### src/rtl/dram_access_arbiter.sv
// Two-requester arbiter for the shared DRAM command port: image prefetch reads vs host writes.
// One grant at a time, held from acceptance until the DRAM master reports completion.
module dram_access_arbiter #(
    parameter int DRAM_ADDR_WIDTH = 39,
    parameter int LEN_WIDTH       = 8,
    parameter int MAX_WAIT        = 255,
    parameter int WAIT_WIDTH      = 8
) (
    input  logic                       s_axi_aclk,
    input  logic                       s_axi_aresetn,
    input  logic                       rd_req_valid,
    input  logic [DRAM_ADDR_WIDTH-1:0] rd_req_addr,
    input  logic [LEN_WIDTH-1:0]       rd_req_len,
    input  logic                       rd_urgent,
    output logic                       rd_req_ready,
    output logic                       rd_done,
    input  logic                       wr_req_valid,
    input  logic [DRAM_ADDR_WIDTH-1:0] wr_req_addr,
    input  logic [LEN_WIDTH-1:0]       wr_req_len,
    output logic                       wr_req_ready,
    output logic                       wr_done,
    output logic                       dram_cmd_valid,
    input  logic                       dram_cmd_ready,
    output logic                       dram_cmd_write,
    output logic [DRAM_ADDR_WIDTH-1:0] dram_cmd_addr,
    output logic [LEN_WIDTH-1:0]       dram_cmd_len,
    input  logic                       dram_done,
    output logic                       busy,
    output logic [15:0]                wr_starve_events
);

    typedef enum logic [1:0] {
        ST_IDLE  = 2'd0,
        ST_ISSUE = 2'd1,
        ST_WAIT  = 2'd2
    } state_t;

    localparam logic [WAIT_WIDTH-1:0] MAX_WAIT_C = WAIT_WIDTH'(MAX_WAIT);

    state_t                     state_q, state_d;
    logic                       arm_q, arm_d;
    logic                       last_wr_q, last_wr_d;
    logic [WAIT_WIDTH-1:0]      wait_cnt_q, wait_cnt_d;
    logic [15:0]                starve_q, starve_d;
    logic                       cmd_valid_q, cmd_valid_d;
    logic                       cmd_write_q, cmd_write_d;
    logic [DRAM_ADDR_WIDTH-1:0] cmd_addr_q, cmd_addr_d;
    logic [LEN_WIDTH-1:0]       cmd_len_q, cmd_len_d;
    logic                       rd_done_q, rd_done_d;
    logic                       wr_done_q, wr_done_d;
    logic                       busy_q, busy_d;

    logic both_valid;
    logic starve_hit;
    logic grant_rd;
    logic grant_wr;

    assign both_valid = rd_req_valid && wr_req_valid;
    assign starve_hit = both_valid && (wait_cnt_q >= MAX_WAIT_C);

    // arm_q is low in reset, in the first cycle after reset and in the done-pulse cycle,
    // so the combinational ready pulses stay quiet there and the inter-grant bubble appears.
    always_comb begin
        grant_rd = 1'b0;
        grant_wr = 1'b0;
        if (state_q == ST_IDLE && arm_q) begin
            if (rd_req_valid && !wr_req_valid) begin
                grant_rd = 1'b1;
            end else if (wr_req_valid && !rd_req_valid) begin
                grant_wr = 1'b1;
            end else if (starve_hit) begin
                grant_wr = 1'b1;
            end else if (both_valid && rd_urgent) begin
                grant_rd = 1'b1;
            end else if (both_valid) begin
                grant_rd = last_wr_q;
                grant_wr = !last_wr_q;
            end
        end
    end

    // NOTE: every _d gets a default before the case so no path leaves it unassigned (no latches).
    always_comb begin
        state_d     = state_q;
        last_wr_d   = last_wr_q;
        starve_d    = starve_q;
        cmd_write_d = cmd_write_q;
        cmd_addr_d  = cmd_addr_q;
        cmd_len_d   = cmd_len_q;
        rd_done_d   = 1'b0;
        wr_done_d   = 1'b0;

        unique case (state_q)
            ST_IDLE: begin
                if (grant_rd || grant_wr) begin
                    state_d     = ST_ISSUE;
                    cmd_write_d = grant_wr;
                    cmd_addr_d  = grant_wr ? wr_req_addr : rd_req_addr;
                    cmd_len_d   = grant_wr ? wr_req_len : rd_req_len;
                    if (grant_wr && starve_hit && rd_urgent && starve_q != 16'hFFFF) begin
                        starve_d = starve_q + 16'd1;
                    end
                end
            end
            ST_ISSUE: begin
                if (dram_cmd_ready) begin
                    state_d = ST_WAIT;
                end
            end
            ST_WAIT: begin
                if (dram_done) begin
                    state_d   = ST_IDLE;
                    rd_done_d = !cmd_write_q;
                    wr_done_d = cmd_write_q;
                    last_wr_d = cmd_write_q;
                end
            end
            default: state_d = ST_IDLE;
        endcase

        if (!wr_req_valid || grant_wr) begin
            wait_cnt_d = '0;
        end else if (wait_cnt_q < MAX_WAIT_C) begin
            wait_cnt_d = wait_cnt_q + 1'b1;
        end else begin
            wait_cnt_d = wait_cnt_q;
        end

        arm_d       = (state_d == ST_IDLE) && (state_q != ST_WAIT);
        cmd_valid_d = (state_d == ST_ISSUE);
        busy_d      = (state_d != ST_IDLE);
    end

    // NOTE: state registers use non-blocking assignment so all flops update together at the edge.
    always_ff @(posedge s_axi_aclk or negedge s_axi_aresetn) begin
        if (!s_axi_aresetn) begin
            state_q     <= ST_IDLE;
            arm_q       <= 1'b0;
            last_wr_q   <= 1'b1;
            wait_cnt_q  <= '0;
            starve_q    <= '0;
            cmd_valid_q <= 1'b0;
            cmd_write_q <= 1'b0;
            cmd_addr_q  <= '0;
            cmd_len_q   <= '0;
            rd_done_q   <= 1'b0;
            wr_done_q   <= 1'b0;
            busy_q      <= 1'b0;
        end else begin
            state_q     <= state_d;
            arm_q       <= arm_d;
            last_wr_q   <= last_wr_d;
            wait_cnt_q  <= wait_cnt_d;
            starve_q    <= starve_d;
            cmd_valid_q <= cmd_valid_d;
            cmd_write_q <= cmd_write_d;
            cmd_addr_q  <= cmd_addr_d;
            cmd_len_q   <= cmd_len_d;
            rd_done_q   <= rd_done_d;
            wr_done_q   <= wr_done_d;
            busy_q      <= busy_d;
        end
    end

    assign rd_req_ready     = grant_rd;
    assign wr_req_ready     = grant_wr;
    assign rd_done          = rd_done_q;
    assign wr_done          = wr_done_q;
    assign dram_cmd_valid   = cmd_valid_q;
    assign dram_cmd_write   = cmd_write_q;
    assign dram_cmd_addr    = cmd_addr_q;
    assign dram_cmd_len     = cmd_len_q;
    assign busy             = busy_q;
    assign wr_starve_events = starve_q;

endmodule

### config.mk
export PLATFORM = ihp-sg13g2
export DESIGN_NAME = dram_access_arbiter
export DESIGN_NICKNAME = d
export VERILOG_FILES = /design/src/rtl/dram_access_arbiter.sv
export SDC_FILE = /design/constraint.sdc
export NUM_CORES = 1
export LEC_CHECK = 0
export BUFFER_PORTS_ARGS = -buffer_cell sg13g2_buf_4
export CAP_MARGIN = 10
export CORE_AREA = 35 35 148 151
export CTS_CLUSTER_DIAMETER = 50
export DETAILED_ROUTE_END_ITERATION = 10
export DIE_AREA = 0 0 183 186
export PLACE_DENSITY = 0.85
export SLEW_MARGIN = 10
export SYNTH_ARGS = -nofsm -noshare
export SYNTH_HDL_FRONTEND = slang
export SYNTH_SLANG_ARGS = --single-unit
### constraint.sdc
create_clock -name s_axi_aclk -period 2.4 [get_ports s_axi_aclk]
set_input_delay 0.12 -clock s_axi_aclk [delete_from_list [all_inputs] [get_ports s_axi_aclk]]
set_output_delay 0.12 -clock s_axi_aclk [all_outputs]
set_load 0.1 [all_outputs]
# Word level (Yosys, flattened, before mapping)
# Index checks and enable logic that the tools add are counted.
[op_classes]
n_reduce_logical = 23
add_sub_neg = 2
eq_ne = 5
n_lt_le_gt_ge = 2
muxes = 24
[op_table]
columns = ["cell", "count"]
rows = [
  ["$mux W39", 1],
  ["$mux W8", 3],
  ["$add A16 B1 Y16 const B", 1],
  ["$mux W1", 16],
  ["$ne A16 B16 Y1 const B", 1],
  ["$logic_and A1 B1 Y1", 10],
  ["$add A8 B1 Y8 const B", 1],
  ["$ge A8 B8 Y1 const B", 1],
  ["$lt A8 B8 Y1 const B", 1],
  ["$mux W2", 3],
  ["$pmux W2 S3", 1],
  ["$eq A2 B1 Y1 const B", 2],
  ["$logic_not A1 Y1", 4],
  ["$logic_not A2 Y1", 2],
  ["$reduce_and A2 Y1", 2],
  ["$reduce_bool A2 Y1", 2],
  ["$reduce_and A3 Y1", 1],
  ["$eq A2 B2 Y1 const B", 1],
  ["$logic_or A1 B1 Y1", 2],
  ["$ne A2 B2 Y1 const B", 1],
]
[totals]
output_inout_bits = 70
wordCells = 68
register_bits = 80
inputBits = 101

# Depth between registers and ports, before layout
# Gate-level depths: netlist of run 1.
[logic_depth]
depth_word = 12
depth_mapped = 8
ltp_nobuf = 5

# Worst setup path before layout of run 1
# OpenSTA, ideal clock, no wires.
[synth_path]
path_kind = "reg2reg"
startpoint = "reg starve_q[1], in the netlist wr_starve_events[1]"
endpoint = "reg starve_q[11], in the netlist wr_starve_events[11]"
setup_time_ps = 140
n_path_buf = 1
period_less_slack_ps = 1609
stages_incl_launch_ff = 7
t_arrival_ps = 1469
setup_slack_ps = 791
required_time_ps = 2260
cell_sequence = "dfrbpq_1 nand4_1 nor4_2 and4_2 buf_8 nor4_1 xor2_1"
[synth_via]
elab_chain_len = 3
elab_cells_between_ends = 4
classes_between = "add/sub: 1; eq/ne: 1; reduce/logical: 2"
[synth_rtl]
columns = ["element", "line", "source"]
rows = [
  ["start, declared", "44", "logic [15:0] starve_q, starve_d;"],
  ["start signal, assigned", "154", "starve_q <= starve_d;"],
  ["parallel branches: the longest is 3 deep, another holds $add A16 B1 Y16", "-", ""],
]
# Parallel ways; which one is timed is not known.
# A chain may end at the register's enable or synchronous reset.

# Final worst setup path of run 1
[layout_path]
startpoint = "reg wait_cnt_q[3]"
endpoint = "reg cmd_addr_q[26], in the netlist dram_cmd_addr[26]"
[layout_via]
elab_chain_len = 8
elab_cells_between_ends = 13
classes_between = "order compare: 1; mux: 9; reduce/logical: 3"
[layout_rtl]
columns = ["element", "line", "source"]
rows = [
  ["start, declared", "43", "logic [WAIT_WIDTH-1:0] wait_cnt_q, wait_cnt_d;"],
  ["start signal, assigned", "153", "wait_cnt_q <= wait_cnt_d;"],
  ["$ge A8 B8 Y1 (*)", "59", "assign starve_hit = both_valid && (wait_cnt_q >= MAX_WAIT_C);"],
  ["$logic_and A1 B1 Y1 (*)", "59", ""],
  ["$mux W1", "71", "end else if (starve_hit) begin"],
  ["$mux W1", "69", "end else if (wr_req_valid && !rd_req_valid) begin"],
  ["$mux W1", "67", "if (rd_req_valid && !wr_req_valid) begin"],
  ["$mux W1", "66", "if (state_q == ST_IDLE && arm_q) begin"],
  ["$logic_or A1 B1 Y1", "95", "if (grant_rd || grant_wr) begin"],
  ["$reduce_and A2 Y1 (no source line)", "-", ""],
  ["end signal, assigned", "157", "cmd_addr_q <= cmd_addr_d;"],
  ["end, declared", "47", "logic [DRAM_ADDR_WIDTH-1:0] cmd_addr_q, cmd_addr_d;"],
]
# Every way passes the cells marked *; elsewhere a longest branch is shown, timed or not.

==> metrics.md, run 1 <==
| Metric | Value |
|---|---|
| Clock root cell | `buf_4` |
| Die area | `roughly 34,000 um^2` |
| Crit path kind | `flop to flop` |
| Drt drc | `0` |
| Setup ws final | `a little under 0.4 ns` |
| Rows | `29` |
| Outcome | `finished with violations` |
| Slew Limit Fails | `0` |
| Core Util, Final | `86.32%` |
| Distinct cells, synth | `30` |
| Fmax | `between 0.4 and 0.5 GHz` |
| N_taps | `0` |
| Reg2Reg Capture Point | `dram_cmd_addr[26]` |
| Vias in the first global route | `roughly 4,000` |
| Worst Setup EP | `dram_cmd_addr[26]` |
| Max-fanout violation count | `1` |
| P_leak | `approximately 230 nW` |
| Area of the multi-input gates | `2103 um^2` |
| Largest net degree at the start of global routing | `17` |
| Syn Inst Count | `about 370` |
| Die W | `about 180 um` |
| Tmin final | `~2.0 ns` |
| Least-Margin Pin Slew | `between 0.4 and 0.5 ns` |
| R2R setup slack | `about 0.39 ns` |
| Post-Route WL | `~24 mm` |
| Final hold vios | `0` |
| Tcrit/Tclk final | `83.95%` |
| Die Y | `186 um` |
| Post-route ant nets | `0` |
| Sequential fraction of the synthesis area | `roughly three fifths` |
| Worst R2R Path Depth | `9` |
| Endpoint type of the worst setup path | `flop` |
| Final net count | `751` |
| CTS tree | `done` |
| Drt wl/cell | `about 37 um` |
| VDD IR max | `between 0.009 and 0.01 V` |
| Iteration-0 DRC Markers | `approximately 240` |
| Worst-path clk slew | `0.04 ns` |
| Flip-flop and latch area | `3870 um^2` |
| Placed Instance Area | `9036 um^2` |
| Starting Density | `between 50 and 60%` |
| Synth-to-layout area growth | `65.11%` |
| IO Pins | `approximately 170` |
| Worst Path Required | `2.61 ns` |
| Hold Crit Start | `wr_req_len[1]` |
| Core ar. | `12,370 um^2` |
| Post-CTS setup buffer count | `0` |
| CTS Buf Count | `17` |
| CP startpoint kind | `flop` |
| Yosys top cell area share | `between 50% and 60%` |
| Clock buffer depth | `2` |
| Max-Slew Margin vs Limit | `roughly 84%` |
| Filler Cells Inserted | `around 360` |
| Syn Std Cell Area | `around 6500 um^2` |
| Yosys reg bits | `between 70 and 80` |
| Power density cells | `592.1 nW/um^2` |
| RSZ-0062 raised after global routing | `false` |
| Critical Path Source | `wait_cnt_q[3]` |
| Clk sinks | `79` |
| Net Count, Synth | `~470` |
| Vias | `about 4,100` |
| Sum Neg Setup Slack | `0 ns` |
| Hold path depth | `3` |
| Fin area | `10,670 um^2` |
| Share of cells above drive strength 1 | `about 30%` |
| Synth area leader | `dfrbpq_1` |
| Hpwl dp | `16.84 mm` |
| ANT cells | `0` |
| GRT Total Usage | `9.261%` |
| Crit path max fanout | `8` |
| Ys Warns | `1` |
| Synth area leaders | `dfrbpq_1 (60%), a22oi_1 (8.1%), o21ai_1 (7.0%)` |
| Vias/cell | `~6.3` |
| CP Data Arrival Time | `around 2.2 ns` |
| Clock Skew | `between 0.004 and 0.005 ns` |
| Final setup viols | `0` |
| Average size of a mapped cell | `about 18 um^2` |
| Pwr Total | `~6.3 mW` |
| TritonRoute pass-1 iters | `4` |
| Dpl ws | `0.8422 ns` |
| Port Buffers | `170` |
| Ys flop type | `dfrbpq_1` |
| Worst r2r src | `wait_cnt_q[3]` |
| Clock latency at the later pin of the worst-skew pair | `0.33 ns` |
| Hold/Removal Path Class | `input port to flop` |
| Failing checks | `fanout limit` |
| GPL Wtd Cong | `slightly below 0.6` |
| First-pass GRT wire length | `approximately 34 mm` |
| H-tree depth | `4` |
| Initial antenna violation count | `0` |
| Number of max-cap violations | `0` |
| Gr ovfl total | `0` |
## area by class of cell
type,instances,share of cell area (%)
multi-input combinational,209,19.70
sequential,79,36.26
timing repair buffer,283,37.26
clock inverter,1,0.05099
clock buffer,17,3.672
inverter,60,3.060
## where the power goes
part / internal (mW) / switching [mW]
clock: 0.503 / 0.340
combinational: 0.968 / 1.97
sequential: 2.35 / 0.187
## timing repair
item                                    CTS  global route
hold buffers                             75             1
endpoints found under the hold margin    54             1
endpoints found under the setup margin    0             0
gates resized for setup                   0             0
## logic make-up (layout without fill, tap and decap cells)
logic type / Yosys count / in the layout / synth area share, %
AOI/OAI and AO/OA: 110 / 110 / 16.96
xor gates and xnor gates: 12 / 12 / 2.695
buffers and inverters: 79 / 361 / 7.608
DFF: 79 / 79 / 59.88
muxes: 1 / 1 / 0.2807
and+or+nand+nor: 86 / 86 / 12.58
## worst max-delay path, cell delays in order, from the launching register on
cell and delay [ns]:
dfrbpq_1 0.24, and4_1 0.19, a221oi_1 0.10, nor2_1 0.14, buf_1 0.20, buf_1 0.22, buf_1 0.22, a22oi_1 0.13
o21ai_1 0.06, dlygate4sd3_1 0.39
## per-stage QoR
stage               hold slack [ns]  std cells
floorplan                    0.2144        367
global placement             0.2797        555
detailed placement           0.2741        555
CTS                       0.0005378        648
global route              0.0001479        649
finish                      0.01538        649
## synthesized netlist by cell type (6+ instances only)
| cell | number |
|---|---|
| dfrbpq_1 | 79 |
| xor2_1 | 7 |
| nor2b_1 | 6 |
| nand4_1 | 6 |
| nor3_1 | 13 |
| o21ai_1 | 50 |
| buf_1 | 12 |
| buf_2 | 6 |
| a22oi_1 | 48 |
| nor2_1 | 12 |
| nand3_1 | 6 |
| a21oi_1 | 9 |
| nor4_1 | 9 |
| inv_1 | 60 |
| nand2_1 | 15 |
## registers in the layout, summed over array words and instances (netlist names)
signal	cells
dram_cmd_len	8
busy	1
wr_starve_events	16
dram_cmd_addr	39
wait_cnt_q	8
wr_done	1
rd_done	1
dram_cmd_write	1
state_q	2
last_wr_q	1
arm_q	1
## how the worst min path moves through the flow
| stage | slack, ns | end |
|---|---|---|
| after floorplan | 0.21 | rd_done |
| after global placement | 0.28 | rd_done |
| after detailed placement | 0.27 | rd_done |
| after CTS | 0.0005 | dram_cmd_addr[16] |
| after global routing | 0.0001 | dram_cmd_addr[16] |
| final | 0.02 | dram_cmd_len[1] |
## layer usage
layer | vias up | GRT usage (%) | wire [um]
Metal1 | 1895 | - | -
Metal2 | 2006 | 24.93 | 12810
Metal3 | 193 | 12.87 | 9779
Metal4 | 0 | 0.7134 | 1430
Metal5 | - | 0 | 0
## placed cells by master (no fill, tap or decap), types with 2 or more instances in the layout
master,instances
a21o_1,2
nand3_1,6
nor4_1,9
dfrbpq_1,79
buf_8,16
xnor2_1,5
nor2b_1,6
a22oi_1,48
and4_1,3
nand2b_1,3
nor2_1,12
inv_1,61
and2_1,5
buf_4,171
nand4_1,6
o21ai_1,50
nor3_1,13
dlygate4sd3_1,76
nand2_1,15
a21oi_1,9
buf_1,37
and3_1,2
xor2_1,7
(Power assumes the default switching activity.)
==> run 2, diff against run 1 <==
Settings changed: CORE_AREA 35 35 148 151 to 35 35 151 154, DIE_AREA 0 0 183 186 to 0 0 186 189, PLACE_DENSITY 0.85 to 0.82.
Clock period 2.4 ns to 2.1 ns, I/O delays scaled along.
==> metrics.md, run 2 (synthesized netlist as in run 1, its figures left out) <==
| Metric | Value |
|---|---|
| Outcome | `finished with violations` |
| Failing checks | `fanout limit` |
| Final net count | `770 (+2.5%)` |
| Hold/Removal Path Class | `input port to flop` |
| Commonest non-fill, non-tap cells in the layout | `buf_4 (171), dlygate4sd3_1 (94), dfrbpq_1 (79)` |
| H-tree depth | `4 (unchanged)` |
| TritonRoute pass-1 iters | `4 (unchanged)` |
| Die area | `35,150 um^2 (+3.3%)` |
| Switch Pwr | `2.907 mW (+16%)` |
| CP most frequent cell | `buf_1` |
| Fmax | `0.5100 GHz (+2.8%)` |
| CP Cell Sequence | `and4_1, a221oi_1, nor2_1, buf_1, buf_1, a22oi_1, o21ai_1, dlygate4sd3_1` |
| CTS Buf Count | `17 (unchanged)` |
| Die W | `186 um (+1.6%)` |
| Max-Slew Margin vs Limit | `83.62% (-0.17 points)` |
| Vias | `4,257 (+4.0%)` |
| P_leak | `273.3 nW (+17%)` |
| Hpwl dp | `16.60 mm (-1.4%)` |
| Share of cells above drive strength 1 | `28.89% (-0.69 points)` |
| Worst Path Required | `2.32 ns (-0.29 ns)` |
| VDD IR max | `0.01006 V (+5.6%)` |
| Sum Neg Setup Slack | `0 ns (unchanged)` |
| Number of max-cap violations | `0 (unchanged)` |
| Die Y | `189 um (+1.6%)` |
| Sw Share | `38.76% (-0.73 points)` |
| IO Pins | `171 (unchanged)` |
| Drt drc | `0 (unchanged)` |
| Clock latency at the later pin of the worst-skew pair | `0.34 ns (about the same)` |
| Seq pwr share | `38.7% (-1.5 points)` |
| CTS tree | `done` |
| Tcrit/Tclk final | `93.37% (+9.4 points)` |
| Power density cells | `683.2 nW/um^2 (+15%)` |
| Clock Skew | `0.005138 ns (+0.0009398 ns)` |
| Starting Density | `49.28% (-3.0 points)` |
| Clock power share | `13.1% (-0.2 points)` |
| Tmin final | `1.961 ns (-0.05408 ns)` |
| Slowest-stage cell, CP | `dlygate4sd3_1` |
| Clock buffer depth | `2 (unchanged)` |
| Iteration-0 DRC Markers | `417 (+71%)` |
| WL Metal2 | `13.57 mm (+5.9%)` |
| Gr ovfl total | `0 (unchanged)` |
| First-pass GRT wire length | `35.05 mm (+3.4%)` |
| Largest net degree at the start of global routing | `17 (unchanged)` |
| Core ar. | `13,120 um^2 (+6.1%)` |
| Crit path max fanout | `8 (unchanged)` |
| ANT cells | `0 (unchanged)` |
| CP startpoint kind | `flop` |
| WL Metal4 | `2.078 mm (+45%)` |
| Post-CTS setup buffer count | `0 (unchanged)` |
| Rows | `30 (+3.4%)` |
| Max-fanout violation count | `1 (unchanged)` |
| GPL Wtd Cong | `0.5950 (+0.17%)` |
| Crit path buffers/inverters | `3 (-1)` |
| Final setup viols | `0 (unchanged)` |
| Pwr Total | `7.502 mW (+19%)` |
| RSZ-0062 raised after global routing | `false` |
| Logic pwr share | `48.2% (+1.7 points)` |
| Post-Route WL | `25.06 mm (+4.3%)` |
| Vias/cell | `6.373 (+1.0%)` |
| Most common cell after layout, fill and taps aside | `buf_4` |
| Top delay family on crit path | `buffers and inverters` |
| Pint | `4.594 mW (+20%)` |
| GRT Total Usage | `9.367% (+0.11 points)` |
| Max FFs per register | `39 (unchanged)` |
| Synth-to-layout area growth | `69.86%` |
| Clk sinks | `79 (unchanged)` |
| N_taps | `0 (unchanged)` |
| Drt wl/cell | `37.51 um (+1.4%)` |
| Crit path kind | `flop to flop` |
| Vias in the first global route | `4,083 (+2.2%)` |
| DR WL Metal3 | `9.399 mm (-3.9%)` |
| Slew Limit Fails | `0 (unchanged)` |
| Post-route ant nets | `0 (unchanged)` |
| Clock root cell | `buf_4` |
| Port Buffers | `170 (unchanged)` |
| CP Data Arrival Time | `2.18 ns (-0.05 ns)` |
| CP max stage delay | `0.39 ns (about the same)` |
| Final hold vios | `0 (unchanged)` |
| Worst-path clk slew | `0.03 ns (about the same)` |
| Endpoint type of the worst setup path | `flop` |
| Initial antenna violation count | `0 (unchanged)` |
| Least-Margin Pin Slew | `0.4107 ns (+0.004322 ns)` |
## run 2: final timing paths
kind	start	endpoint	slack [ns]	depth (start not counted)
setup / recovery	wait_cnt_q[3]	dram_cmd_addr[31]	0.14	8
hold / removal	wr_req_addr[14]	dram_cmd_addr[14]	0.04	3
setup reg to reg	wait_cnt_q[3]	dram_cmd_addr[31]	0.14	8
hold reg to reg	wr_starve_events[10]	wr_starve_events[10]	0.29	1
max in group asynchronous	s_axi_aresetn	dram_cmd_addr[24]	1.12	4
min in group asynchronous	s_axi_aresetn	dram_cmd_addr[13]	0.37	2
## run 2: worst reg2reg max path, stage by stage, from the launching register on
cell and delay (ns):
dfrbpq_1 0.25, and4_1 0.19, a221oi_1 0.11, nor2_1 0.22, buf_1 0.25, buf_1 0.23, a22oi_1 0.15, o21ai_1 0.06
dlygate4sd3_1 0.39
## run 2: final cells by class
class,count,area [um^2]
inverter,60,326.6
clock inverter,1,5.443
timing repair buffer,302,4278
sequential,79,3870
clock buffer,17,391.9
fill,373,2137
multi-input combinational,209,2108
## run 2: timing repair
action	4_1_cts	5_1_grt
setup endpoints to repair	0	1
endpoints found under the hold margin	55	1
hold buffers	93	1
resized for setup	0	1
## run 2: stage by stage
stage / cells / setup slack [ns] / cell area (um^2) / hold WS (ns) / util (%)
after detailed placement: 556 / 0.5240 / 9043 / 0.2819 / 68.94
after global placement: 556 / 0.6333 / 9043 / 0.2785 / 68.94
after floorplan: 367 / 0.4908 / 6465 / 0.1994 / -
final: 668 / 0.1393 / 10980 / 0.03569 / 83.71
after CTS: 667 / 0.2204 / 10960 / 0.002073 / 83.54
after global routing: 668 / 0.03109 / 10980 / 0.01364 / 83.71
## run 2: per-layer routing
layer	GRT usage (%)	part of all wire, %	vias to the layer above
Metal1	-	-	1942
Metal2	25.59	54	2040
Metal3	12.42	38	269
Metal4	0.7725	8.3	6
Metal5	0	0.028	-
## run 2: power groups by stage
| stage | Combinational, mW | Clock (mW) | Sequential, mW |
|---|---|---|---|
| 2_1_floorplan | 0.499 | 0 | 4.31 |
| 3_3_place_gp | 2.83 | 0 | 2.88 |
| 3_5_place_dp | 2.87 | 0 | 2.89 |
| 4_1_cts | 3.49 | 0.962 | 2.87 |
| 5_1_grt | 3.74 | 1.04 | 2.93 |
| 6_report | 3.61 | 0.981 | 2.91 |
